$ cat config.mk
export PLATFORM = ihp-sg13g2
export DESIGN_NAME = countdown_ctrl
export DESIGN_NICKNAME = d
export VERILOG_FILES = /design/src/rtl/countdown_ctrl.sv
export SDC_FILE = /design/constraint.sdc
export NUM_CORES = 1
export LEC_CHECK = 0
export BUFFER_PORTS_ARGS = -buffer_cell sg13g2_buf_2
export CORE_UTILIZATION = 40
export CTS_BUF_LIST = sg13g2_buf_8
export DETAILED_ROUTE_END_ITERATION = 7
export PLACE_DENSITY_LB_ADDON = 0.1
export SYNTH_ARGS = -nofsm -noshare
export SYNTH_HDL_FRONTEND = slang
export SYNTH_SLANG_ARGS = --single-unit
$ cat constraint.sdc
create_clock -name clk -period 1.1 [get_ports clk]
set_clock_uncertainty 0.15 [all_clocks]
set_input_delay 0.11 -clock clk [delete_from_list [all_inputs] [get_ports clk]]
set_output_delay 0.11 -clock clk [all_outputs]
set_load 0.01 [all_outputs]
$ cat src/rtl/countdown_ctrl.sv
// countdown_ctrl: start/pause/tick front end for the 15-bit loadable up/down
// counter. Loads the counter from a preset on a start press, counts it down
// one step per tick while running, and flags when it reaches zero.
//
// Counter strobe protocol: cnt_ld and cnt_dw are single-cycle strobes that
// the counter consumes on the same rising edge. They are mutually exclusive.
// cnt_din is valid whenever cnt_ld is high. cnt_dw is never raised while
// cnt_dtc is high, so the counter cannot wrap below zero.
module countdown_ctrl #(
  parameter int WIDTH = 15
) (
  input  logic             clk,
  input  logic             rst_n,
  input  logic             start_btn,
  input  logic             pause_btn,
  input  logic             tick,
  input  logic [WIDTH-1:0] preset,
  input  logic [WIDTH-1:0] cnt_q,
  input  logic             cnt_dtc,
  output logic             cnt_ld,
  output logic [WIDTH-1:0] cnt_din,
  output logic             cnt_up,
  output logic             cnt_dw,
  output logic             running,
  output logic             paused,
  output logic             expired,
  output logic             expire_pulse,
  output logic [WIDTH-1:0] remaining,
  output logic [2:0]       dbg_state
);

  typedef enum logic [2:0] {
    IDLE   = 3'd0,
    LOAD   = 3'd1,
    CHECK  = 3'd2,
    RUN    = 3'd3,
    PAUSED = 3'd4,
    DONE   = 3'd5
  } state_t;

  state_t state;
  state_t state_nxt;

  logic start_s1, start_s2, start_s3;
  logic pause_s1, pause_s2, pause_s3;
  logic start_edge;
  logic pause_edge;

  logic [WIDTH-1:0] load_val;

  // Two-flop synchronizers plus a third flop for rising-edge detection.
  always_ff @(posedge clk or negedge rst_n) begin
    if (!rst_n) begin
      start_s1 <= 1'b0;
      start_s2 <= 1'b0;
      start_s3 <= 1'b0;
      pause_s1 <= 1'b0;
      pause_s2 <= 1'b0;
      pause_s3 <= 1'b0;
    end else begin
      start_s1 <= start_btn;
      start_s2 <= start_s1;
      start_s3 <= start_s2;
      pause_s1 <= pause_btn;
      pause_s2 <= pause_s1;
      pause_s3 <= pause_s2;
    end
  end

  assign start_edge = start_s2 & ~start_s3;
  assign pause_edge = pause_s2 & ~pause_s3;

  // Capture the preset on every start press; it feeds the counter load data.
  always_ff @(posedge clk or negedge rst_n) begin
    if (!rst_n) begin
      load_val <= '0;
    end else if (start_edge) begin
      load_val <= preset;
    end
  end

  // Registered status copy of the counter value.
  always_ff @(posedge clk or negedge rst_n) begin
    if (!rst_n) begin
      remaining <= '0;
    end else begin
      remaining <= cnt_q;
    end
  end

  // State register.
  always_ff @(posedge clk or negedge rst_n) begin
    if (!rst_n) begin
      state <= IDLE;
    end else begin
      state <= state_nxt;
    end
  end

  // Next-state logic. In RUN, reaching zero outranks a restart or pause.
  always_comb begin
    state_nxt = state;
    unique case (state)
      IDLE: begin
        if (start_edge) state_nxt = LOAD;
      end
      LOAD: begin
        state_nxt = CHECK;
      end
      CHECK: begin
        // Counter has just been loaded; a zero preset finishes immediately.
        if (cnt_dtc) state_nxt = DONE;
        else         state_nxt = RUN;
      end
      RUN: begin
        if (cnt_dtc)         state_nxt = DONE;
        else if (start_edge) state_nxt = LOAD;
        else if (pause_edge) state_nxt = PAUSED;
      end
      PAUSED: begin
        if (start_edge)      state_nxt = LOAD;
        else if (pause_edge) state_nxt = RUN;
      end
      DONE: begin
        if (start_edge) state_nxt = LOAD;
      end
      default: begin
        state_nxt = IDLE;
      end
    endcase
  end

  // Output decode. Outputs depend on the state register, so an async reset
  // clears them without waiting for a clock edge.
  always_comb begin
    cnt_ld  = 1'b0;
    cnt_dw  = 1'b0;
    running = 1'b0;
    paused  = 1'b0;
    expired = 1'b0;
    unique case (state)
      LOAD: begin
        cnt_ld = 1'b1;
      end
      RUN: begin
        running = 1'b1;
        cnt_dw  = tick & ~cnt_dtc;
      end
      PAUSED: begin
        paused = 1'b1;
      end
      DONE: begin
        expired = 1'b1;
      end
      default: begin
        cnt_ld = 1'b0;
      end
    endcase
  end

  // One-cycle pulse in the first cycle spent in DONE.
  always_ff @(posedge clk or negedge rst_n) begin
    if (!rst_n) begin
      expire_pulse <= 1'b0;
    end else begin
      expire_pulse <= ((state == RUN) || (state == CHECK)) && (state_nxt == DONE);
    end
  end

  assign cnt_din   = load_val;
  assign cnt_up    = 1'b0;
  assign dbg_state = state;

endmodule

==> results.sh, run 1 <==
export IMPL_result_of_the_run="complete, no violations"
export IMPL_drv_max_cap_violation_count=0
export IMPL_ys_seq_area_share_pct=75.63
export IMPL_wl_metal3_um=2106
export IMPL_crit_type="reg2out"
export IMPL_worst_path_dominant_cell_family="simple AND/OR/NAND/NOR gates"
export IMPL_cts_inserted_buffers=9
export IMPL_metal4WireLength_um=68
export IMPL_power_density_nw_per_um2=937.2
export IMPL_cts_sinks=40
export IMPL_coreArea_um2=6060
export IMPL_groute_layer_metal3_usage_pct=8.410
export IMPL_drt_pass1_iter_count=4
export IMPL_cts_path_max_buffers=2
export IMPL_setup_viol=0
export IMPL_worstPathArrival_ns=0.76
export IMPL_ioPinCount=76
export IMPL_finalSetupTns_ns=0
export IMPL_drt_vias_per_instance=4.963
export IMPL_timing_hold_worst_class="in2async"
export IMPL_final_worst_path_period_need_ns=1.024
export IMPL_gr_total_overflow=0
export IMPL_tritoncts="done"
export IMPL_power_total_mw=3.802
export IMPL_mappedNetlistArea_um2=2591
export IMPL_antenna_violations_before_repair=0
export IMPL_timing_critical_path_to="cnt_dw"
export IMPL_fin_max_slew_vios=0
export IMPL_grt_pass1_vias=1229
export IMPL_gr_usage_metal4_pct=0
export IMPL_worstMarginPinSlew_ns=0.2161
export IMPL_syn_avg_cell_area_um2=28.79
export IMPL_yosys_warnings=1
export IMPL_nets=252
export IMPL_globalRouteTotalUtil_pct=5.899
export IMPL_layout_drive_gt1_share_pct=44.39
export IMPL_netlist_cell_type_count=19
export IMPL_drc_errors=0
export IMPL_critical_path_reg2reg_startpoint="start_s3$_DFF_PN0_"
export IMPL_critical_path_cell_chain="nor2b_2, and3_1, buf_2"
export IMPL_dp_worst_slack_ns=0.1776
export IMPL_setup_worst_path_start="dbg_state[0]$_DFF_PN0_"
export IMPL_crit_buf_inv=1
export IMPL_cts_root_buffer_cell="buf_8"
export IMPL_metal2_usage_pct=16.21
export IMPL_rsz0062_at_grt="no"
export IMPL_slew_headroom_pct=91.38
export IMPL_grt_first_pass_wirelength_um=8488
export IMPL_path_max_fanout=5
export IMPL_layout_area_overhead_vs_synth_pct=56.58
export IMPL_grt_max_degree=9
export IMPL_synthesis_instances=90
export IMPL_crit_path_max_incr_delay_ns=0.21
export IMPL_wl_um=5316
export IMPL_share_of_the_clock_period_used_by_the_worst_path_pct=93.07
export IMPL_drt_iter0_drc=97
export IMPL_power_ir_vdd_worst_mv=10.66
export IMPL_top_usage_layer="Metal2"
export IMPL_fp_dieH_um=115.5
export IMPL_number_of_max_fanout_violations_in_the_final_report=0
export IMPL_post_route_util_pct=66.95
export IMPL_route_vias_total=1062
export IMPL_r2r_end="cnt_din[10]$_DFFE_PN0P_"
export IMPL_fmaxAchievable_ghz=0.9768
export IMPL_final_cell_mix="76 x buf_2, 38 x dfrbpq_1, 33 x dlygate4sd3_1"
export IMPL_die_width_um=115.5
export IMPL_regToRegSetupSlack_ns=0.20
export IMPL_clk_latency_ns=0.17
export IMPL_cts_reportedPaths_clkPinSlew_ns=0.03
export IMPL_path_depth=3
export IMPL_place_congestion=0.5471
export IMPL_routed_wire_length_per_instance_um=24.84
export IMPL_antenna_violating_nets_post_route=0
export IMPL_initial_standard_cell_utilization_of_the_core_pct=42.75
export IMPL_placementRows=20
export IMPL_timing_reg2reg_worst_path_depth=3
export IMPL_post_route_worst_setup_slack_ns=0.07626
export IMPL_critPathLaunchType="flip-flop"
export IMPL_nWellTaps=0
export IMPL_final_hold_viol_count=0
export IMPL_metal2_length_um=3140
export IMPL_critical_path_slowest_cell="dfrbpq_1"
export IMPL_die_area_um2=13340
export IMPL_synth_nets=126
export IMPL_leakagePower_nw=162.8
export IMPL_ctsHtreeMaxLevel=3
export IMPL_cp_end_kind="primary output"
export IMPL_half_perimeter_wire_length_after_placement_um=3807
export IMPL_crit_required_ns=0.84
export IMPL_mostFrequentLayoutCell="buf_2"
export IMPL_synth_seq_cells=40
export IMPL_port_buffers=74
export IMPL_diodes=0
-- flip-flops by register name, indices dropped and copies added (netlist names) --
| register | flops |
|---|---|
| start_s3 | 1 |
| start_s2 | 1 |
| expire_pulse | 1 |
| pause_s1 | 1 |
| start_s1 | 1 |
| remaining | 15 |
| pause_s3 | 1 |
| dbg_state | 3 |
| cnt_din | 15 |
| pause_s2 | 1 |
-- logic make-up (layout without fill, tap and decap cells) --
family / Yosys count / count (layout) / synth area share [%]
DFF: 40 / 40 / 75.63
and+or+nand+nor: 27 / 27 / 10.01
muxes: 15 / 15 / 10.78
buffers and inverters: 5 / 129 / 2.521
AOI/OAI and AO/OA: 2 / 2 / 0.7689
other: 1 / 1 / 0.2801
-- timing repair --
item	4_1_cts	5_1_grt
setup buffers	0	0
endpoints found under the setup margin	1	3
pin swaps	0	0
gates resized for setup	2	3
hold buffers	33	0
hold endpoints to repair	33	0
-- power breakdown --
group | switching (mW) | internal [mW] | total, mW
clock network | 0.339 | 0.599 | 0.938
logic | 0.261 | 0.369 | 0.630
registers | 0.0794 | 2.16 | 2.23
-- metal layers --
layer	part of all wire (%)	vias up
Metal1	-	596
Metal4	1.3	0
Metal5	0	-
Metal2	59	443
Metal3	40	23
-- area by class of cell --
| class | instances | area [µm²] |
|---|---|---|
| tie cells | 1 | 7.258 |
| flip-flops and latches | 40 | 1963 |
| fillers | 273 | 2003 |
| clock buffers | 9 | 212.3 |
| inverters | 2 | 10.89 |
| multi-input cells | 44 | 569.7 |
| repair buffers | 118 | 1294 |
-- synthesized netlist by cell type --
cell type  instances  area share (%)
mux2_1            11             7.7
nand4_1            5             2.1
buf_1              1            0.28
and3_1             1            0.49
o21ai_1            1            0.35
and4_1             1            0.56
nand2b_2           1            0.56
nand3_1            4             1.4
a22oi_1            1            0.42
buf_8              2             1.8
mux2_2             4             3.1
nand2_1            2            0.56
tielo              1            0.28
dfrbpq_1          40              76
and2_1             2            0.70
nor2_1             3            0.84
inv_1              2            0.42
nand2b_1           1            0.35
nor2b_1            7             2.5
-- worst min-delay path by stage --
stage                             from                      end  slack (ns)  cells past startpoint
floorplan                    pause_btn       pause_s1$_DFF_PN0_      -0.008                      0
global placement    pause_s1$_DFF_PN0_       pause_s2$_DFF_PN0_        0.03                      0
detailed placement  pause_s1$_DFF_PN0_       pause_s2$_DFF_PN0_        0.03                      0
CTS                            cnt_dtc   dbg_state[1]$_DFF_PN0_        0.01                      4
global route                     rst_n  cnt_din[13]$_DFFE_PN0P_        0.02                      1
finish                           rst_n  cnt_din[13]$_DFFE_PN0P_        0.02                      1
-- per-stage QoR --
| stage | cell area [µm²] | hold WS, ns | cells |
|---|---|---|---|
| 3_5_place_dp | 3291 | 0.03422 | 172 |
| 4_1_cts | 4050 | 0.01371 | 214 |
| 3_3_place_gp | 3291 | 0.03481 | 172 |
| 6_report | 4057 | 0.01638 | 214 |
| 2_1_floorplan | 2591 | -0.007770 | 90 |
| 5_1_grt | 4057 | 0.02301 | 214 |
Note: power is estimated with default switching activity, not from simulation.
==> run 2: changes to the inputs <==
CELL_PAD_IN_SITES_DETAIL_PLACEMENT = 0   (was not set)
CELL_PAD_IN_SITES_GLOBAL_PLACEMENT = 1   (was not set)
CORE_UTILIZATION = 38   (was 40)
==> run 2 against run 1 <==
Worst setup slack improved by 0.012 ns. Wire length rose by 7.8%. Core utilization fell by 3.9 points. Fmax increased by 1.2%. Critical path type unchanged.
==> results.sh, run 2 (synthesized netlist as in run 1, its figures left out) <==
export IMPL_regToRegSetupSlack_ns=0.14
export IMPL_final_hold_viol_count=0
export IMPL_number_of_max_fanout_violations_in_the_final_report=0
export IMPL_ctsHtreeMaxLevel=3
export IMPL_rsz0062_at_grt="no"
export IMPL_power_ir_vdd_worst_mv=6.838
export IMPL_worstPathArrival_ns=0.75
export IMPL_layout_area_overhead_vs_synth_pct=58.47
export IMPL_grt_max_degree=9
export IMPL_grt_pass1_vias=1193
export IMPL_place_congestion=0.5215
export IMPL_worstMarginPinSlew_ns=0.2192
export IMPL_cts_root_buffer_cell="buf_8"
export IMPL_finalSetupTns_ns=0
export IMPL_drt_iter0_drc=40
export IMPL_antenna_violations_before_repair=0
export IMPL_gr_total_overflow=0
export IMPL_drt_pass1_iter_count=4
export IMPL_final_cell_mix="78 x buf_2, 38 x dfrbpq_1, 33 x dlygate4sd3_1"
export IMPL_fmaxAchievable_ghz=0.9883
export IMPL_crit_required_ns=0.84
export IMPL_routed_wire_length_per_instance_um=26.28
export IMPL_path_max_fanout=8
export IMPL_internal_power_mw=3.137
export IMPL_globalRouteTotalUtil_pct=6.053
export IMPL_total_switching_power_mw=0.7039
export IMPL_grt_first_pass_wirelength_um=8625
export IMPL_critPathLaunchType="flip-flop"
export IMPL_antenna_violating_nets_post_route=0
export IMPL_clk_latency_ns=0.17
export IMPL_filler_cell_count=304
export IMPL_cts_path_max_buffers=2
export IMPL_cts_reportedPaths_clkPinSlew_ns=0.03
export IMPL_result_of_the_run="complete, no violations"
export IMPL_timing_reg2reg_worst_path_depth=4
export IMPL_layout_drive_gt1_share_pct=44.95
export IMPL_crit_type="reg2out"
export IMPL_die_area_um2=13820
export IMPL_fp_dieH_um=117.6
export IMPL_tritoncts="done"
export IMPL_comb_power_share_pct=17.1
export IMPL_cp_end_kind="primary output"
export IMPL_placementRows=21
export IMPL_post_route_worst_setup_slack_ns=0.08815
export IMPL_leakagePower_nw=192.1
export IMPL_slew_headroom_pct=91.26
export IMPL_wl_um=5730
export IMPL_power_density_nw_per_um2=935.4
export IMPL_mostFrequentLayoutCell="buf_2"
export IMPL_half_perimeter_wire_length_after_placement_um=4143
export IMPL_final_worst_path_period_need_ns=1.012
export IMPL_seq_power_share_pct=58.1
export IMPL_share_of_the_clock_period_used_by_the_worst_path_pct=91.99
export IMPL_setup_viol=0
export IMPL_drc_errors=0
export IMPL_route_vias_total=1099
export IMPL_nWellTaps=0
export IMPL_dp_worst_slack_ns=0.1551
export IMPL_post_cts_repair_setup_buffers=0
export IMPL_clkPwrFrac_pct=24.9
export IMPL_die_width_um=117.6
export IMPL_timing_hold_worst_class="in2async"
export IMPL_initial_standard_cell_utilization_of_the_core_pct=39.77
export IMPL_fin_max_slew_vios=0
export IMPL_ioPinCount=76
export IMPL_port_buffers=74
export IMPL_drv_max_cap_violation_count=0
export IMPL_nets=256
export IMPL_cts_sinks=40
export IMPL_drt_vias_per_instance=5.041
export IMPL_sw_frac_of_total_pct=18.33
export IMPL_diodes=0
export IMPL_cts_inserted_buffers=9
export IMPL_coreArea_um2=6516
-- run 2: cell count changes in the layout (fill, tap and decap cells not counted), sizes merged --
cell / change
buf: +4
-- run 2: final timing paths --
check	start	end
setup / recovery	dbg_state[2]$_DFF_PN0_	paused
hold / removal	rst_n	pause_s1$_DFF_PN0_
setup reg to reg	start_s3$_DFF_PN0_	dbg_state[2]$_DFF_PN0_
hold reg to reg	start_s1$_DFF_PN0_	start_s2$_DFF_PN0_
max in group asynchronous	rst_n	remaining[6]$_DFF_PN0_
min in group clk	cnt_dtc	dbg_state[1]$_DFF_PN0_
-- run 2: area by class of cell --
type | instances | area [µm²] | area share [%]
multi-input cells | 44 | 569.7 | 13.88
tie cells | 1 | 7.258 | 0.1768
repair buffers | 122 | 1343 | 32.70
clock buffers | 9 | 212.3 | 5.170
flip-flops and latches | 40 | 1963 | 47.81
inverters | 2 | 10.89 | 0.2651
-- run 2: critical path, cell delays in order (launching register included) --
cell	delay, ns
dfrbpq_2	0.23
nor2b_2	0.15
nor2b_1	0.11
buf_2	0.09
-- run 2: metrics by stage --
step | utilization [%] | instance area, µm² | hold slack, ns | total power, mW | std cells
2_1_floorplan | - | 2591 | -0.007770 | 2.501 | 90
3_3_place_gp | 51.24 | 3339 | 0.03563 | 2.795 | 176
3_5_place_dp | 51.24 | 3339 | 0.03422 | 2.803 | 176
4_1_cts | 62.94 | 4101 | 0.02394 | 3.863 | 218
5_1_grt | 63.02 | 4106 | 0.03328 | 4.007 | 218
6_report | 63.02 | 4106 | 0.02658 | 3.841 | 218
-- run 2: routing by layer --
layer	vias to the layer above	routed length [µm]	track usage, %
Metal3	10	2346	8.929
Metal4	0	39	0
Metal2	492	3344	16.22
Metal5	-	0	0
Metal1	597	-	-
-- run 2: power by group through the flow --
stage          clock, mW  sequential (mW)  combinational (mW)
4_1_cts            0.980             2.23               0.657
3_3_place_gp           0             2.23               0.566
5_1_grt             1.04             2.25               0.718
6_report           0.954             2.23               0.655
2_1_floorplan          0             2.27               0.227
3_5_place_dp           0             2.24               0.568
-- run 2: what timing repair did --
item,CTS,global route
resized for setup,3,3
endpoints found under the setup margin,3,3
hold endpoints to repair,33,0
hold buffers,33,0
==> run 3: changes to the inputs <==
CORE_ASPECT_RATIO = 0.9   (was not set)
CTS_CLUSTER_DIAMETER = 40   (was not set)
==> run 3 against run 2 <==
Die area about the same. First-iteration DRC count increased by 40%. Non-clock buffer count decreased by 1. Sequential power about the same. Combinational power decreased by 0.9%. Cell area decreased by 0.80%. Worst setup slack got worse by 0.014 ns. Clock power about the same. Sequential share of layout area increased by 0.34 points.
==> results.sh, run 3 (synthesized netlist as in run 1, its figures left out) <==
export IMPL_grt_first_pass_wirelength_um=8596
export IMPL_worstMarginPinSlew_ns=0.2278
export IMPL_setup_viol=0
export IMPL_critPathLaunchType="flip-flop"
export IMPL_leakagePower_nw=190.2
export IMPL_port_buffers=74
export IMPL_gr_total_overflow=0
export IMPL_ctsHtreeMaxLevel=3
export IMPL_clkPwrFrac_pct=24.9
export IMPL_tritoncts="done"
export IMPL_fmaxAchievable_ghz=0.9750
export IMPL_cts_inserted_buffers=9
export IMPL_fp_dieH_um=113.3
export IMPL_die_area_um2=13830
export IMPL_nWellTaps=0
export IMPL_seq_power_share_pct=58.2
export IMPL_nets=255
export IMPL_half_perimeter_wire_length_after_placement_um=4148
export IMPL_filler_cell_count=327
export IMPL_cts_sinks=40
export IMPL_comb_power_share_pct=16.9
export IMPL_grt_max_degree=9
export IMPL_power_ir_vdd_worst_mv=13.89
export IMPL_cts_reportedPaths_clkPinSlew_ns=0.03
export IMPL_routed_wire_length_per_instance_um=26.06
export IMPL_drt_vias_per_instance=5.051
export IMPL_total_switching_power_mw=0.7091
export IMPL_metal2_length_um=3212
export IMPL_worstPathArrival_ns=0.77
export IMPL_die_width_um=122.0
export IMPL_wl_um=5654
export IMPL_sw_frac_of_total_pct=18.49
export IMPL_antenna_violating_nets_post_route=0
export IMPL_power_total_mw=3.836
export IMPL_drt_pass1_iter_count=4
export IMPL_drt_iter0_drc=56
export IMPL_route_vias_total=1096
export IMPL_placementRows=20
export IMPL_clk_latency_ns=0.17
export IMPL_mostFrequentLayoutCell="buf_2"
export IMPL_place_congestion=0.5484
export IMPL_timing_hold_worst_class="in2async"
export IMPL_number_of_max_fanout_violations_in_the_final_report=0
export IMPL_rsz0062_at_grt="no"
export IMPL_slew_headroom_pct=90.91
export IMPL_cp_end_kind="primary output"
export IMPL_crit_type="reg2out"
export IMPL_cts_path_max_buffers=2
export IMPL_final_cell_mix="74 x buf_2, 39 x dfrbpq_1, 33 x dlygate4sd3_1"
export IMPL_crit_required_ns=0.84
export IMPL_final_worst_path_period_need_ns=1.026
export IMPL_antenna_violations_before_repair=0
export IMPL_ioPinCount=76
export IMPL_internal_power_mw=3.127
export IMPL_diodes=0
export IMPL_layout_drive_gt1_share_pct=42.40
export IMPL_top_signal_layer_used="Metal5"
export IMPL_cts_root_buffer_cell="buf_8"
export IMPL_globalRouteTotalUtil_pct=5.882
export IMPL_share_of_the_clock_period_used_by_the_worst_path_pct=93.24
export IMPL_initial_standard_cell_utilization_of_the_core_pct=39.67
export IMPL_grt_pass1_vias=1238
export IMPL_wl_metal3_um=2372
export IMPL_metal4WireLength_um=49
export IMPL_coreArea_um2=6532
export IMPL_finalSetupTns_ns=0
export IMPL_drc_errors=0
export IMPL_result_of_the_run="complete, no violations"
export IMPL_layout_area_overhead_vs_synth_pct=57.21
export IMPL_power_density_nw_per_um2=941.7
export IMPL_path_max_fanout=8
export IMPL_final_hold_viol_count=0
export IMPL_fin_max_slew_vios=0
export IMPL_drv_max_cap_violation_count=0
-- run 3: path summary, 6_finish.rpt --
check,start,endpoint,slack [ns],cells after the start
min in group clk,cnt_dtc,dbg_state[1]$_DFF_PN0_,0.04,4
max in group asynchronous,rst_n,start_s2$_DFF_PN0_,0.48,2
hold / removal,rst_n,remaining[14]$_DFF_PN0_,0.02,1
setup reg to reg,start_s3$_DFF_PN0_,cnt_din[4]$_DFFE_PN0P_,0.13,3
hold reg to reg,start_s1$_DFF_PN0_,start_s2$_DFF_PN0_,0.04,0
setup / recovery,dbg_state[2]$_DFF_PN0_,paused,0.07,3
-- run 3: area by class of cell --
cell class | count | area (µm²) | share of cell area (%)
clock buffer | 9 | 212.3 | 5.212
multi-input combinational | 44 | 569.7 | 13.99
inverter | 2 | 10.89 | 0.2673
sequential | 40 | 1961 | 48.15
timing repair buffer | 121 | 1312 | 32.20
tie | 1 | 7.258 | 0.1782
-- run 3: stage by stage --
stage	std cells	hold slack [ns]	util [%]	area (µm²)	setup slack, ns
global route	217	0.02546	62.36	4073	0.005313
global placement	173	0.03502	50.44	3295	0.1526
detailed placement	173	0.03838	50.44	3295	0.1295
floorplan	90	-0.007770	-	2591	0.1998
CTS	215	0.02670	62.11	4057	0.004732
finish	217	0.02123	62.36	4073	0.07441
-- run 3: timing repair --
action	in CTS	in global routing
hold buffers	33	0
setup buffers	0	2
cloned	0	0
hold endpoints to repair	33	0
resized for setup	3	1
endpoints found under the setup margin	4	3
-- run 3: power groups by stage --
stage / clock (mW) / combinational, mW / sequential (mW)
floorplan: 0 / 0.227 / 2.27
global placement: 0 / 0.541 / 2.23
detailed placement: 0 / 0.554 / 2.24
CTS: 0.966 / 0.643 / 2.23
global route: 1.03 / 0.709 / 2.25
finish: 0.954 / 0.649 / 2.23
-- run 3: per-layer routing --
| layer | GRT usage [%] | up-vias |
|---|---|---|
| Metal5 | 0 | - |
| Metal4 | 0 | 3 |
| Metal1 | - | 598 |
| Metal3 | 9.512 | 14 |
| Metal2 | 14.56 | 481 |
-- run 3: critical path, cell delays in order, from the launching register on --
cell and delay (ns):
dfrbpq_2 0.23, nor2b_2 0.16, nor2b_1 0.12, buf_2 0.09
